<file path="src/rtl/spi_regs_pkg.sv">
// rtl/spi_regs_pkg.sv - shared register map, CTRL bit positions and reset values
package spi_regs;

    localparam logic [1:0] ADDR_CTRL     = 2'd0;
    localparam logic [1:0] ADDR_PRESCALE = 2'd1;
    localparam logic [1:0] ADDR_PERIOD   = 2'd2;
    localparam logic [1:0] ADDR_DUTY     = 2'd3;

    localparam int CTRL_EN      = 0;
    localparam int CTRL_INV     = 1;
    localparam int CTRL_ONESHOT = 2;

    localparam logic [7:0] RST_CTRL     = 8'h00;
    localparam logic [7:0] RST_PRESCALE = 8'h00;
    localparam logic [7:0] RST_PERIOD   = 8'hFF;
    localparam logic [7:0] RST_DUTY     = 8'h80;

    typedef struct packed {
        logic oneshot;
        logic inv;
        logic en;
    } ctrl_t;

endpackage

</file>
<file path="src/rtl/pwm_counter.sv">
// rtl/pwm_counter.sv - prescaler plus period counter producing cnt and the wrap strobe
module pwm_counter (
    input  logic       clk,
    input  logic       rst_n,
    input  logic       en,
    input  logic [7:0] presc_sh,
    input  logic [7:0] period_sh,
    output logic [7:0] cnt,
    output logic       wrap
);

    logic [7:0] presc_cnt;
    logic       tick;

    assign tick = en && (presc_cnt == presc_sh);
    assign wrap = tick && (cnt == period_sh);

    always_ff @(posedge clk or negedge rst_n) begin
        if (!rst_n) begin
            presc_cnt <= 8'd0;
            cnt       <= 8'd0;
        end else if (!en) begin
            presc_cnt <= 8'd0;
            cnt       <= 8'd0;
        end else begin
            presc_cnt <= tick ? 8'd0 : presc_cnt + 8'd1;
            if (tick) begin
                cnt <= wrap ? 8'd0 : cnt + 8'd1;
            end
        end
    end

endmodule

</file>
<file path="src/rtl/spi_pwm_gen.sv">
// rtl/spi_pwm_gen.sv - register file, period-aligned shadows and PWM output stage
module spi_pwm_gen
    import spi_regs::*;
(
    input  logic       clk,
    input  logic       rst_n,
    input  logic       wr_en,
    input  logic [1:0] wr_addr,
    input  logic [7:0] wr_data,
    input  logic [1:0] rd_addr,
    output logic [7:0] rd_data,
    output logic       pwm_out,
    output logic       period_tick,
    output logic       busy
);

    ctrl_t      ctrl;
    logic [7:0] prescale;
    logic [7:0] period;
    logic [7:0] duty;
    logic [7:0] presc_sh;
    logic [7:0] period_sh;
    logic [7:0] duty_sh;
    logic [7:0] cnt;
    logic       wrap;
    logic       raw;

    // A CTRL write is applied after the oneshot clear so the write wins on a shared edge.
    always_ff @(posedge clk or negedge rst_n) begin
        if (!rst_n) begin
            ctrl     <= ctrl_t'(RST_CTRL[2:0]);
            prescale <= RST_PRESCALE;
            period   <= RST_PERIOD;
            duty     <= RST_DUTY;
        end else begin
            if (wrap && ctrl.oneshot) begin
                ctrl.en <= 1'b0;
            end
            if (wr_en) begin
                case (wr_addr)
                    ADDR_CTRL: ctrl <= '{oneshot: wr_data[CTRL_ONESHOT],
                                         inv:     wr_data[CTRL_INV],
                                         en:      wr_data[CTRL_EN]};
                    ADDR_PRESCALE: prescale <= wr_data;
                    ADDR_PERIOD:   period   <= wr_data;
                    ADDR_DUTY:     duty     <= wr_data;
                    default: ;
                endcase
            end
        end
    end

    // Shadows track the live registers while idle and only resample at a period boundary.
    always_ff @(posedge clk or negedge rst_n) begin
        if (!rst_n) begin
            presc_sh  <= RST_PRESCALE;
            period_sh <= RST_PERIOD;
            duty_sh   <= RST_DUTY;
        end else if (!ctrl.en || wrap) begin
            presc_sh  <= prescale;
            period_sh <= period;
            duty_sh   <= duty;
        end
    end

    pwm_counter u_counter (
        .clk       (clk),
        .rst_n     (rst_n),
        .en        (ctrl.en),
        .presc_sh  (presc_sh),
        .period_sh (period_sh),
        .cnt       (cnt),
        .wrap      (wrap)
    );

    assign raw  = ctrl.en && (cnt < duty_sh);
    assign busy = ctrl.en;

    always_ff @(posedge clk or negedge rst_n) begin
        if (!rst_n) begin
            pwm_out     <= 1'b0;
            period_tick <= 1'b0;
        end else begin
            pwm_out     <= raw ^ ctrl.inv;
            period_tick <= wrap;
        end
    end

    always_comb begin
        rd_data = 8'h00;
        case (rd_addr)
            ADDR_CTRL:     rd_data = {5'b00000, ctrl};
            ADDR_PRESCALE: rd_data = prescale;
            ADDR_PERIOD:   rd_data = period;
            ADDR_DUTY:     rd_data = duty;
            default:       rd_data = 8'h00;
        endcase
    end

endmodule

</file>
<file path="config.mk">
export PLATFORM = ihp-sg13g2
export DESIGN_NAME = spi_pwm_gen
export DESIGN_NICKNAME = d
export VERILOG_FILES = /design/src/rtl/spi_regs_pkg.sv /design/src/rtl/pwm_counter.sv /design/src/rtl/spi_pwm_gen.sv
export SDC_FILE = /design/constraint.sdc
export NUM_CORES = 1
export LEC_CHECK = 0
export BUFFER_PORTS_ARGS = -buffer_cell sg13g2_buf_4
export CAP_MARGIN = 20
export CELL_PAD_IN_SITES_DETAIL_PLACEMENT = 1
export CELL_PAD_IN_SITES_GLOBAL_PLACEMENT = 2
export CORE_MARGIN = 17
export CORE_UTILIZATION = 38
export CTS_CLUSTER_DIAMETER = 80
export DETAILED_ROUTE_END_ITERATION = 8
export PLACE_DENSITY_LB_ADDON = 0.15
export SLEW_MARGIN = 20
export SYNTH_ARGS = -nofsm -noshare
export SYNTH_HDL_FRONTEND = slang
export SYNTH_SLANG_ARGS = --single-unit
</file>
<file path="constraint.sdc">
create_clock -name clk -period 1.24 [get_ports clk]
set_input_delay 0.186 -clock clk [delete_from_list [all_inputs] [get_ports clk]]
set_output_delay 0.186 -clock clk [all_outputs]
set_load 0.05 [all_outputs]
</file>
==> results of run 1 <==
[cell families (layout without fill, tap and decap cells)]
kind of cell | Yosys count | after routing | synth area share [%]
multiplexers | 43 | 43 | 13.8
flip-flops | 69 | 69 | 55.5
buffers and inverters | 29 | 145 | 4.71
AND/OR/NAND/NOR | 89 | 89 | 13.0
AO/OA/AOI/OAI | 47 | 47 | 7.35
XOR/XNOR | 24 | 24 | 5.72
[registers in the layout, indices dropped and copies added, names as in the netlist]
register             cells
u_counter.cnt            8
prescale                 8
presc_sh                 8
period                   8
pwm_out                  1
duty_sh                  8
u_counter.presc_cnt      8
period_sh                8
ctrl                     2
period_tick              1
duty                     8
busy                     1
[power by group through the flow]
stage	logic (mW)	registers, mW	clock network, mW
2_1_floorplan	0.725	3.80	0
3_3_place_gp	1.07	3.85	0
3_5_place_dp	1.08	3.86	0
4_1_cts	1.15	3.83	1.72
5_1_grt	1.29	3.88	1.83
6_report	1.19	3.82	1.69
[what timing repair did]
item                                   in CTS  in global routing
setup buffers                              11                  3
setup endpoints to repair                  33                 38
endpoints found under the hold margin       0                  5
cloned                                      0                  0
gates resized for setup                    16                 22
pin swaps                                   4                 20
hold buffers                                0                  5
[area by class of cell]
type,count,area (um^2)
inverters,17,92.5
clock buffers,21,421
multi-input cells,203,2490
clock inverters,11,59.9
fillers,979,7620
flip-flops and latches,69,3400
repair buffers,96,1180
[worst register-to-register path, stage delays in order (launching register included)]
cell      delay [ps]
dfrbpq_1         180
xor2_1           110
nor4_2           140
nand4_1          160
o21ai_1          190
buf_8            140
buf_16            80
mux2_1           150
[routing by layer]
| metal | wire length, um | global-route usage (%) |
|---|---|---|
| Metal5 | 0 | 0 |
| Metal4 | 91 | 0 |
| Metal3 | 5180 | 10.3 |
| Metal2 | 6400 | 16.5 |
[path summary, 6_finish.rpt]
check	to	from
max	presc_sh[2]$_DFFE_PN0P_	presc_sh[7]$_DFFE_PN0P_
min	period[0]$_DFFE_PN1P_	wr_data[0]
max reg2reg	presc_sh[2]$_DFFE_PN0P_	presc_sh[7]$_DFFE_PN0P_
min reg2reg	pwm_out$_DFF_PN0_	ctrl[1]$_DFFE_PN0P_
max in group asynchronous	period_tick$_DFF_PN0_	rst_n
min in group asynchronous	prescale[6]$_DFFE_PN0P_	rst_n
[metrics by stage]
| step | setup WS (ps) | setup TNS (ps) | power [mW] |
|---|---|---|---|
| after floorplan | -15.8 | -209 | 4.53 |
| after global placement | -113 | -2060 | 4.92 |
| after detailed placement | -135 | -2570 | 4.94 |
| after CTS | -27.5 | -322 | 6.70 |
| after global routing | -120 | -3130 | 7.00 |
| final | -32.2 | -549 | 6.70 |
[cell usage in the layout, fill, tap and decap left out, types with 5 or more instances in the layout]
| master | instances |
|---|---|
| a21oi_1 | 9 |
| a22oi_1 | 6 |
| buf_1 | 47 |
| buf_2 | 11 |
| buf_4 | 29 |
| buf_8 | 22 |
| dfrbpq_1 | 57 |
| dfrbpq_2 | 12 |
| dlygate4sd3_1 | 5 |
| inv_1 | 28 |
| mux2_1 | 40 |
| nand2_1 | 24 |
| nand2b_1 | 8 |
| nand3_1 | 5 |
| nor2_1 | 15 |
| nor2b_1 | 7 |
| o21ai_1 | 28 |
| xnor2_1 | 12 |
| xor2_1 | 12 |
==> flow_metrics.py, run 1 <==
metrics = {
    "power_and_ir_drop": {
        "sequentialPowerShare_pct": 57.1,
        "swShare_pct": 21.0,
        "pwr_density_cell_nw_per_um2": 876,
        "ir_drop_uv": 6710,
        "p_int_mw": 5.29,
        "p_leak_nw": 495,
        "pwr-share-clk_pct": 25.2,
        "switching_power_mw": 1.41,
        "p_comb_share_pct": 17.7,
    },
    "timing": {
        "hold_ws_ps": 28.0,
        "clock_skew_ps": 5.63,
        "worstMarginPinSlew_ps": 341,
        "period_needed_ps": 1270,
        "setup_viol_count_final": 21,
        "drv_fanout": 1,
        "finalMaxSlewViolations": 0,
        "fmax_mhz": 786,
        "slew_headroom_pct": 86.4,
        "rsz0062_at_grt": "yes",
        "hold_viol": 0,
        "timing.final.ws_setup_ps": -32.2,
        "period_share_pct": 103,
    },
    "clock_tree": {
        "clock_latency_ps": 340,
        "cts-root-buf": "buf_4",
        "clkSinkCount": 69,
        "cts_tree": "done",
        "clk_pin_slew_worst_paths_ps": 30,
        "h-tree-depth": 4,
        "clockBufferDepth": 2,
        "cts_buffers": 17,
    },
    "detailed_routing": {
        "avgRoutedWirePerCell_um": 28.0,
        "drt-total-wl_um": 11700,
        "drtIter0Drc": 118,
        "antenna_left": 0,
        "first_pass_iters": 4,
        "drc_errors": 0,
        "viasPerCell": 5.84,
        "vias": 2436,
    },
    "worst_setup_path": {
        "cp-end-kind": "flip-flop",
        "path_delay_family": "simple AND/OR/NAND/NOR gates",
        "crit_required_ps": 1460,
        "crit_chain": "xor2_1, nor4_2, nand4_1, o21ai_1, buf_8, buf_16, mux2_1",
        "critical_path_buf_inv_count": 2,
        "cp-start-kind": "flip-flop",
        "arrival_ps": 1490,
        "reg2reg_depth": 7,
        "slowest_stage": "o21ai_1",
        "r2r_setup_slack_ps": -30,
        "path_max_fanout": 8,
        "path_depth": 7,
        "crit_type": "flip-flop to flip-flop",
        "cp_slowest_stage_delay_ps": 190,
    },
    "floorplan": {
        "num_rows": 32,
        "die_w_um": 161,
        "boundaryPins": 26,
        "start_util_pct": 39.9,
        "dieArea_um2": 25800,
        "dieHeight_um": 161,
        "taps": 0,
        "core_area_um2": 15300,
    },
    "cells_and_area": {
        "final_area_um2": 7650,
        "final_util_pct": 50.1,
        "fin_nets": 419,
        "n_antenna_cell": 0,
        "area_growth_pct": 25.5,
        "layout-drive-gt1-share_pct": 21.8,
        "layoutNonFillerInstCount": 417,
    },
    "status": {
        "violations": "max-fanout violations, negative setup slack",
        "status": "finished, violations left",
    },
    "logic_synthesis": {
        "synth_cells": 301,
        "synth_common_cells": "69 x dfrbpq_1, 40 x mux2_1, 28 x o21ai_1",
        "synth.area.top_cells": "dfrbpq_1 55%, mux2_1 12%, o21ai_1 4.2%, nand2_1 3.1%, xnor2_1 2.9%",
        "syn_area_per_cell_um2": 20.2,
        "yosysSeqAreaShare_pct": 55.5,
        "synth_most_common_cell": "dfrbpq_1",
        "ys_warn_count": 1,
        "syn_area_um2": 6090,
        "ys_types": 30,
        "synth_fp_nets": 316,
        "synth_top_cell_by_area": "dfrbpq_1",
        "synth_top_cell_area_share_pct": 55.5,
        "ys.flop_type": "dfrbpq_1",
        "synth_seq_cells": 69,
    },
    "global_routing": {
        "grt_pass1_wl_um": 18800,
        "grt_antenna_before_repair": 0,
        "grt_pass1_vias": 2770,
        "grt_remaining_overflow": 0,
        "grt.total_usage_pct": 6.52,
        "grt_max_degree": 17,
    },
    "worst_hold_path": {
        "hp-class": "primary input to flip-flop",
        "min_path_cells": 2,
    },
    "flow_run": {
        "max_cap_violations": 0,
    },
    "placed_design": {
        "place_congestion": 0.484,
        "dpl_cell_area_um2": 6780,
        "dp_hpwl_um": 8790,
        "dp.cells": 368,
        "io_buffer_count": 25,
    },
}
(Power assumes the default switching activity.)
==> run 2: changes to the inputs <==
- ABC_AREA: unset -> 1
- CORE_UTILIZATION: 38 -> 36
- SLEW_MARGIN: 20 -> 0
==> flow_metrics.py, run 2 <==
metrics = {
    "global_routing": {
        "grt_pass1_wl_um": 19800,
        "grt_antenna_before_repair": 0,
        "metal3_usage_pct": 10.3,
        "grt_max_degree": 17,
        "busiest_layer": "Metal2",
        "grt.metal2_usage_pct": 15.5,
        "grt_pass1_vias": 3061,
        "grt.total_usage_pct": 6.29,
        "metal4_usage_pct": 0,
        "grt_remaining_overflow": 0,
    },
    "cells_and_area": {
        "n_antenna_cell": 0,
        "layout-drive-gt1-share_pct": 20.1,
        "layout_commonest_cell": "nand2_1",
        "layout_common_cells": "90 x nand2_1, 64 x dfrbpq_1, 41 x inv_1, 41 x buf_1, 40 x nand3_1",
        "area_growth_pct": 22.1,
        "fin_nets": 513,
    },
    "detailed_routing": {
        "drtIter0Drc": 100,
        "avgRoutedWirePerCell_um": 24.3,
        "vias": 2839,
        "first_pass_iters": 4,
        "drc_errors": 0,
        "antenna_left": 0,
        "viasPerCell": 5.60,
        "drt-total-wl_um": 12300,
    },
    "floorplan": {
        "dieArea_um2": 27600,
        "boundaryPins": 26,
        "dieHeight_um": 166,
        "core_area_um2": 16900,
        "die_w_um": 166,
        "num_rows": 34,
        "start_util_pct": 37.2,
        "taps": 0,
    },
    "clock_tree": {
        "clkSinkCount": 69,
        "h-tree-depth": 4,
        "cts-root-buf": "buf_4",
        "cts_buffers": 17,
        "clk_pin_slew_worst_paths_ps": 30,
        "cts_tree": "done",
        "clock_latency_ps": 330,
        "clockBufferDepth": 2,
    },
    "logic_synthesis": {
        "synth_cells": 403,
        "ys_types": 24,
        "synth.area.top_cells": "dfrbpq_1 54%, nand2_1 11%, nand3_1 5.8%, o21ai_1 4.6%, nand2_2 3.6%",
        "ys.flop_type": "dfrbpq_1",
        "yosysSeqAreaShare_pct": 53.7,
        "syn_area_um2": 6290,
        "synth_top_cell_area_share_pct": 53.7,
        "synth_fp_nets": 418,
        "synth_common_cells": "96 x nand2_1, 69 x dfrbpq_1, 40 x nand3_1",
        "syn_area_per_cell_um2": 15.6,
        "synth_most_common_cell": "nand2_1",
        "synth_seq_cells": 69,
        "synth_top_cell_by_area": "dfrbpq_1",
        "ys_warn_count": 1,
    },
    "worst_setup_path": {
        "cp-start-kind": "flip-flop",
        "crit_type": "flip-flop to flip-flop",
        "path_max_fanout": 8,
        "arrival_ps": 1380,
        "cp-end-kind": "flip-flop",
        "crit_required_ps": 1460,
    },
    "timing": {
        "fmax_mhz": 858,
        "hold_viol": 0,
        "drv_fanout": 1,
        "slew_headroom_pct": 87.5,
        "clock_skew_ps": 4.80,
        "period_share_pct": 94.0,
        "worstMarginPinSlew_ps": 313,
        "setup_viol_count_final": 0,
        "period_needed_ps": 1170,
        "setup_tns_ps": 0,
        "hold_ws_ps": 85.3,
        "rsz0062_at_grt": "yes",
        "finalMaxSlewViolations": 0,
        "timing.final.ws_setup_ps": 74.8,
    },
    "worst_hold_path": {
        "hp-class": "primary input to flip-flop",
    },
    "placed_design": {
        "place_congestion": 0.486,
        "dp_slack_ps": -25.0,
        "io_buffer_count": 25,
        "dp_hpwl_um": 9450,
    },
    "status": {
        "violations": "max-fanout violations",
        "status": "finished, violations left",
    },
    "power_and_ir_drop": {
        "ir_drop_uv": 15200,
        "p_leak_nw": 577,
        "pwr_density_cell_nw_per_um2": 895,
    },
    "flow_run": {
        "max_cap_violations": 0,
    },
}
-- run 2: cell types whose count changed after synthesis, moves of 8 or more --
| cell | delta |
|---|---|
| inv_1 | +14 |
| mux2_1 | -39 |
| nand3_1 | +35 |
| nand2_2 | +20 |
| xor2_1 | -10 |
| nor2_1 | +12 |
| nand2_1 | +70 |
| a21oi_1 | -8 |
-- run 2: worst max-delay path, cell delays in order (launching register included) --
cell and delay [ps]:
dfrbpq_2 200, nor2b_1 80, nor3_1 130, nand3_1 130, nor2b_2 100, nand2_2 80
nand2_2 110, buf_8 120, nand2_2 70, nand2_2 30
-- run 2: logic make-up (layout without fill, tap and decap cells) --
group,count (synthesis),count (layout),synth area share [%]
buf+inv,51,155,6.17
xor+xnor,17,17,3.92
flops,69,69,53.7
compound gates,44,44,6.65
simple gates,221,221,29.3
mux,1,1,0.288
-- run 2: power by group --
group	internal (mW)	switching (mW)
combinational	0.586	0.628
sequential	3.73	0.288
clock	0.998	0.652
-- run 2: routing by layer --
layer / vias to the layer above / routed length [um]
Metal1: 1554 / -
Metal2: 1275 / 6670
Metal3: 10 / 5610
Metal4: 0 / 43
Metal5: - / 0
-- run 2: layout make-up --
cell class / instances / area (um^2)
Inverter: 35 / 203
Timing Repair Buffer: 92 / 1080
Multi-Input combinational cell: 283 / 2560
Clock inverter: 11 / 59.9
Sequential cell: 69 / 3390
Clock buffer: 17 / 392
Fill cell: 1170 / 9220
-- run 2: repair_timing --
item                                    in CTS  in global routing
gates resized for setup                      6                 23
hold buffers                                 4                  4
gates cloned                                 0                  0
pin swaps                                    0                  4
endpoints found under the hold margin        4                  5
setup buffers                                0                 12
endpoints found under the setup margin      19                 34
-- run 2: worst paths after layout --
check                                                  from                          endpoint  slack (ps)  cells past startpoint
hold / removal                                   wr_addr[0]               duty[3]$_DFFE_PN0P_          90                      3
hold reg to reg            u_counter.presc_cnt[0]$_DFF_PN0_  u_counter.presc_cnt[0]$_DFF_PN0_         280                      1
max in group asynchronous                             rst_n      u_counter.cnt[3]$_DFFE_PN0P_         730                      3
setup reg to reg           u_counter.presc_cnt[0]$_DFF_PN0_            duty_sh[5]$_DFFE_PN0P_          70                      9
min in group asynchronous                             rst_n               duty[3]$_DFFE_PN0P_         170                      2
setup / recovery           u_counter.presc_cnt[0]$_DFF_PN0_            duty_sh[5]$_DFFE_PN0P_          70                      9
-- run 2: stage by stage --
stage / power (mW) / area, um^2 / cells / util (%)
3_3_place_gp: 5.15 / 6860 / 459 / 40.6
3_5_place_dp: 5.18 / 6860 / 459 / 40.6
4_1_cts: 6.87 / 7400 / 491 / 43.8
6_report: 6.88 / 7680 / 507 / 45.5
5_1_grt: 7.24 / 7680 / 507 / 45.5
2_1_floorplan: 4.76 / 6300 / 403 / -
==> run 3: changes to the inputs <==
==> constraint.sdc (replaced) <==
create_clock -name clk -period 1.24 [get_ports clk]
set_input_delay 0.124 -clock clk [delete_from_list [all_inputs] [get_ports clk]]
set_output_delay 0.124 -clock clk [all_outputs]
set_load 0.05 [all_outputs]
==> flow_metrics.py, run 3 (synthesis results as in run 2) <==
metrics = {
    "worst_setup_path": {
        "reg2reg_depth": 10,
        "slowest_stage": "dfrbpq_1",
        "cp-start-kind": "flip-flop",
        "crit_chain": "xnor2_1, nand3_1, nor2_1, nor2b_2, nand2_2, nand2_2, buf_8, buf_8, nand2_1, nand2_1",
        "path_delay_family": "simple AND/OR/NAND/NOR gates",
        "arrival_ps": 1350,
        "crit_type": "flip-flop to flip-flop",
        "path_depth": 10,
        "worstReg2RegStart": "presc_sh[2]$_DFFE_PN0P_",
        "path_max_fanout": 8,
        "critical_path_buf_inv_count": 2,
        "cp-end-kind": "flip-flop",
        "crit_required_ps": 1460,
        "crit_start": "presc_sh[2]$_DFFE_PN0P_",
        "regToRegEndpoint": "duty_sh[1]$_DFFE_PN0P_",
        "cp_slowest_stage_delay_ps": 200,
        "critPathCapture": "duty_sh[1]$_DFFE_PN0P_",
        "r2r_setup_slack_ps": 110,
    },
    "power_and_ir_drop": {
        "ir_drop_uv": 12000,
        "p_leak_nw": 587,
        "p_comb_share_pct": 16.8,
        "power_mw": 6.82,
        "pwr_density_cell_nw_per_um2": 905,
        "swShare_pct": 22.7,
        "switching_power_mw": 1.55,
        "p_int_mw": 5.28,
        "sequentialPowerShare_pct": 59.0,
        "pwr-share-clk_pct": 24.2,
    },
    "detailed_routing": {
        "antenna_left": 0,
        "vias": 2796,
        "drt-total-wl_um": 12200,
        "drtIter0Drc": 63,
        "metal3_length_um": 5560,
        "wl_metal4_um": 54,
        "wl_metal2_um": 6570,
        "first_pass_iters": 4,
        "viasPerCell": 5.68,
        "avgRoutedWirePerCell_um": 24.8,
        "drc_errors": 0,
    },
    "placed_design": {
        "io_buffer_count": 25,
        "dp.cells": 454,
        "dp_slack_ps": 53.3,
        "place_congestion": 0.486,
        "dpl_cell_area_um2": 6870,
        "dp_hpwl_um": 9720,
    },
    "global_routing": {
        "grt_pass1_vias": 3069,
        "grt_antenna_before_repair": 0,
        "grt_remaining_overflow": 0,
        "grt_pass1_wl_um": 19700,
        "grt_max_degree": 17,
        "grt.total_usage_pct": 6.32,
    },
    "cells_and_area": {
        "final_util_pct": 44.6,
        "layout_common_cells": "96 x nand2_1, 65 x dfrbpq_1, 41 x inv_1, 40 x nand3_1, 32 x o21ai_1",
        "n_antenna_cell": 0,
        "layout_commonest_cell": "nand2_1",
        "fillers": 1175,
        "layout-drive-gt1-share_pct": 18.5,
        "fin_nets": 498,
        "area_growth_pct": 19.8,
        "layoutNonFillerInstCount": 492,
        "final_area_um2": 7540,
    },
    "timing": {
        "drv_fanout": 1,
        "setup_viol_count_final": 0,
        "hold_viol": 0,
        "worstMarginPinSlew_ps": 308,
        "clock_skew_ps": 5.29,
        "fmax_mhz": 886,
        "timing.final.ws_setup_ps": 112,
        "slew_headroom_pct": 87.7,
        "period_needed_ps": 1130,
        "finalMaxSlewViolations": 0,
        "setup_tns_ps": 0,
        "period_share_pct": 91.0,
        "hold_ws_ps": 37.5,
    },
    "floorplan": {
        "die_w_um": 166,
        "dieHeight_um": 166,
        "num_rows": 34,
        "dieArea_um2": 27600,
        "start_util_pct": 37.2,
        "core_area_um2": 16900,
        "taps": 0,
        "boundaryPins": 26,
    },
    "clock_tree": {
        "cts_tree": "done",
        "clock_latency_ps": 340,
        "cts_buffers": 17,
        "h-tree-depth": 4,
        "cts-root-buf": "buf_4",
        "clkSinkCount": 69,
        "clk_pin_slew_worst_paths_ps": 30,
        "clockBufferDepth": 2,
    },
    "worst_hold_path": {
        "hp-start": "wr_en",
        "hp-class": "primary input to flip-flop",
    },
    "status": {
        "status": "finished, violations left",
        "violations": "max-fanout violations",
    },
    "flow_run": {
        "max_cap_violations": 0,
    },
}
==> run 3: power by group through the flow <==
| stage | sequential (mW) | combinational [mW] | clock (mW) |
|---|---|---|---|
| after floorplan | 3.96 | 0.793 | 0 |
| after global placement | 4.06 | 1.09 | 0 |
| after detailed placement | 4.07 | 1.11 | 0 |
| after CTS | 4.04 | 1.13 | 1.69 |
| after global routing | 4.10 | 1.29 | 1.80 |
| final | 4.03 | 1.15 | 1.65 |
==> run 3: worst reg2reg max path, stage delays in order, from the launching register on <==
cell and delay [ps]:
dfrbpq_1 200, xnor2_1 100, nand3_1 80, nor2_1 80
nor2b_2 140, nand2_2 70, nand2_2 60, buf_8 100
buf_8 90, nand2_1 60, nand2_1 40
==> run 3: worst min-delay path by stage <==
stage,to,cells past startpoint
finish,duty[3]$_DFFE_PN0P_,3
global route,duty[3]$_DFFE_PN0P_,3
CTS,prescale[0]$_DFFE_PN0P_,1
detailed placement,period[2]$_DFFE_PN1P_,2
global placement,period[2]$_DFFE_PN1P_,2
floorplan,duty[7]$_DFFE_PN1P_,1
==> run 3: final cells by class <==
type / instances / area (um^2) / share of cell area, %
clock inverters: 11 / 59.9 / 0.794
multi-input cells: 283 / 2540 / 33.6
clock buffers: 17 / 392 / 5.20
inverters: 35 / 203 / 2.70
repair buffers: 77 / 960 / 12.7
flip-flops and latches: 69 / 3390 / 44.9
==> run 3: repair_timing <==
action,in CTS,in global routing
gates resized for setup,0,12
setup buffers,0,2
hold endpoints to repair,19,2
hold buffers,8,1
setup endpoints to repair,0,33
==> run 3: routing by layer <==
metal   up-vias  share of wire [%]  GRT usage [%]
Metal1     1535                  -              -
Metal3       11                 46           10.4
Metal4        0               0.44              0
Metal5        -                  0              0
Metal2     1250                 54           15.4
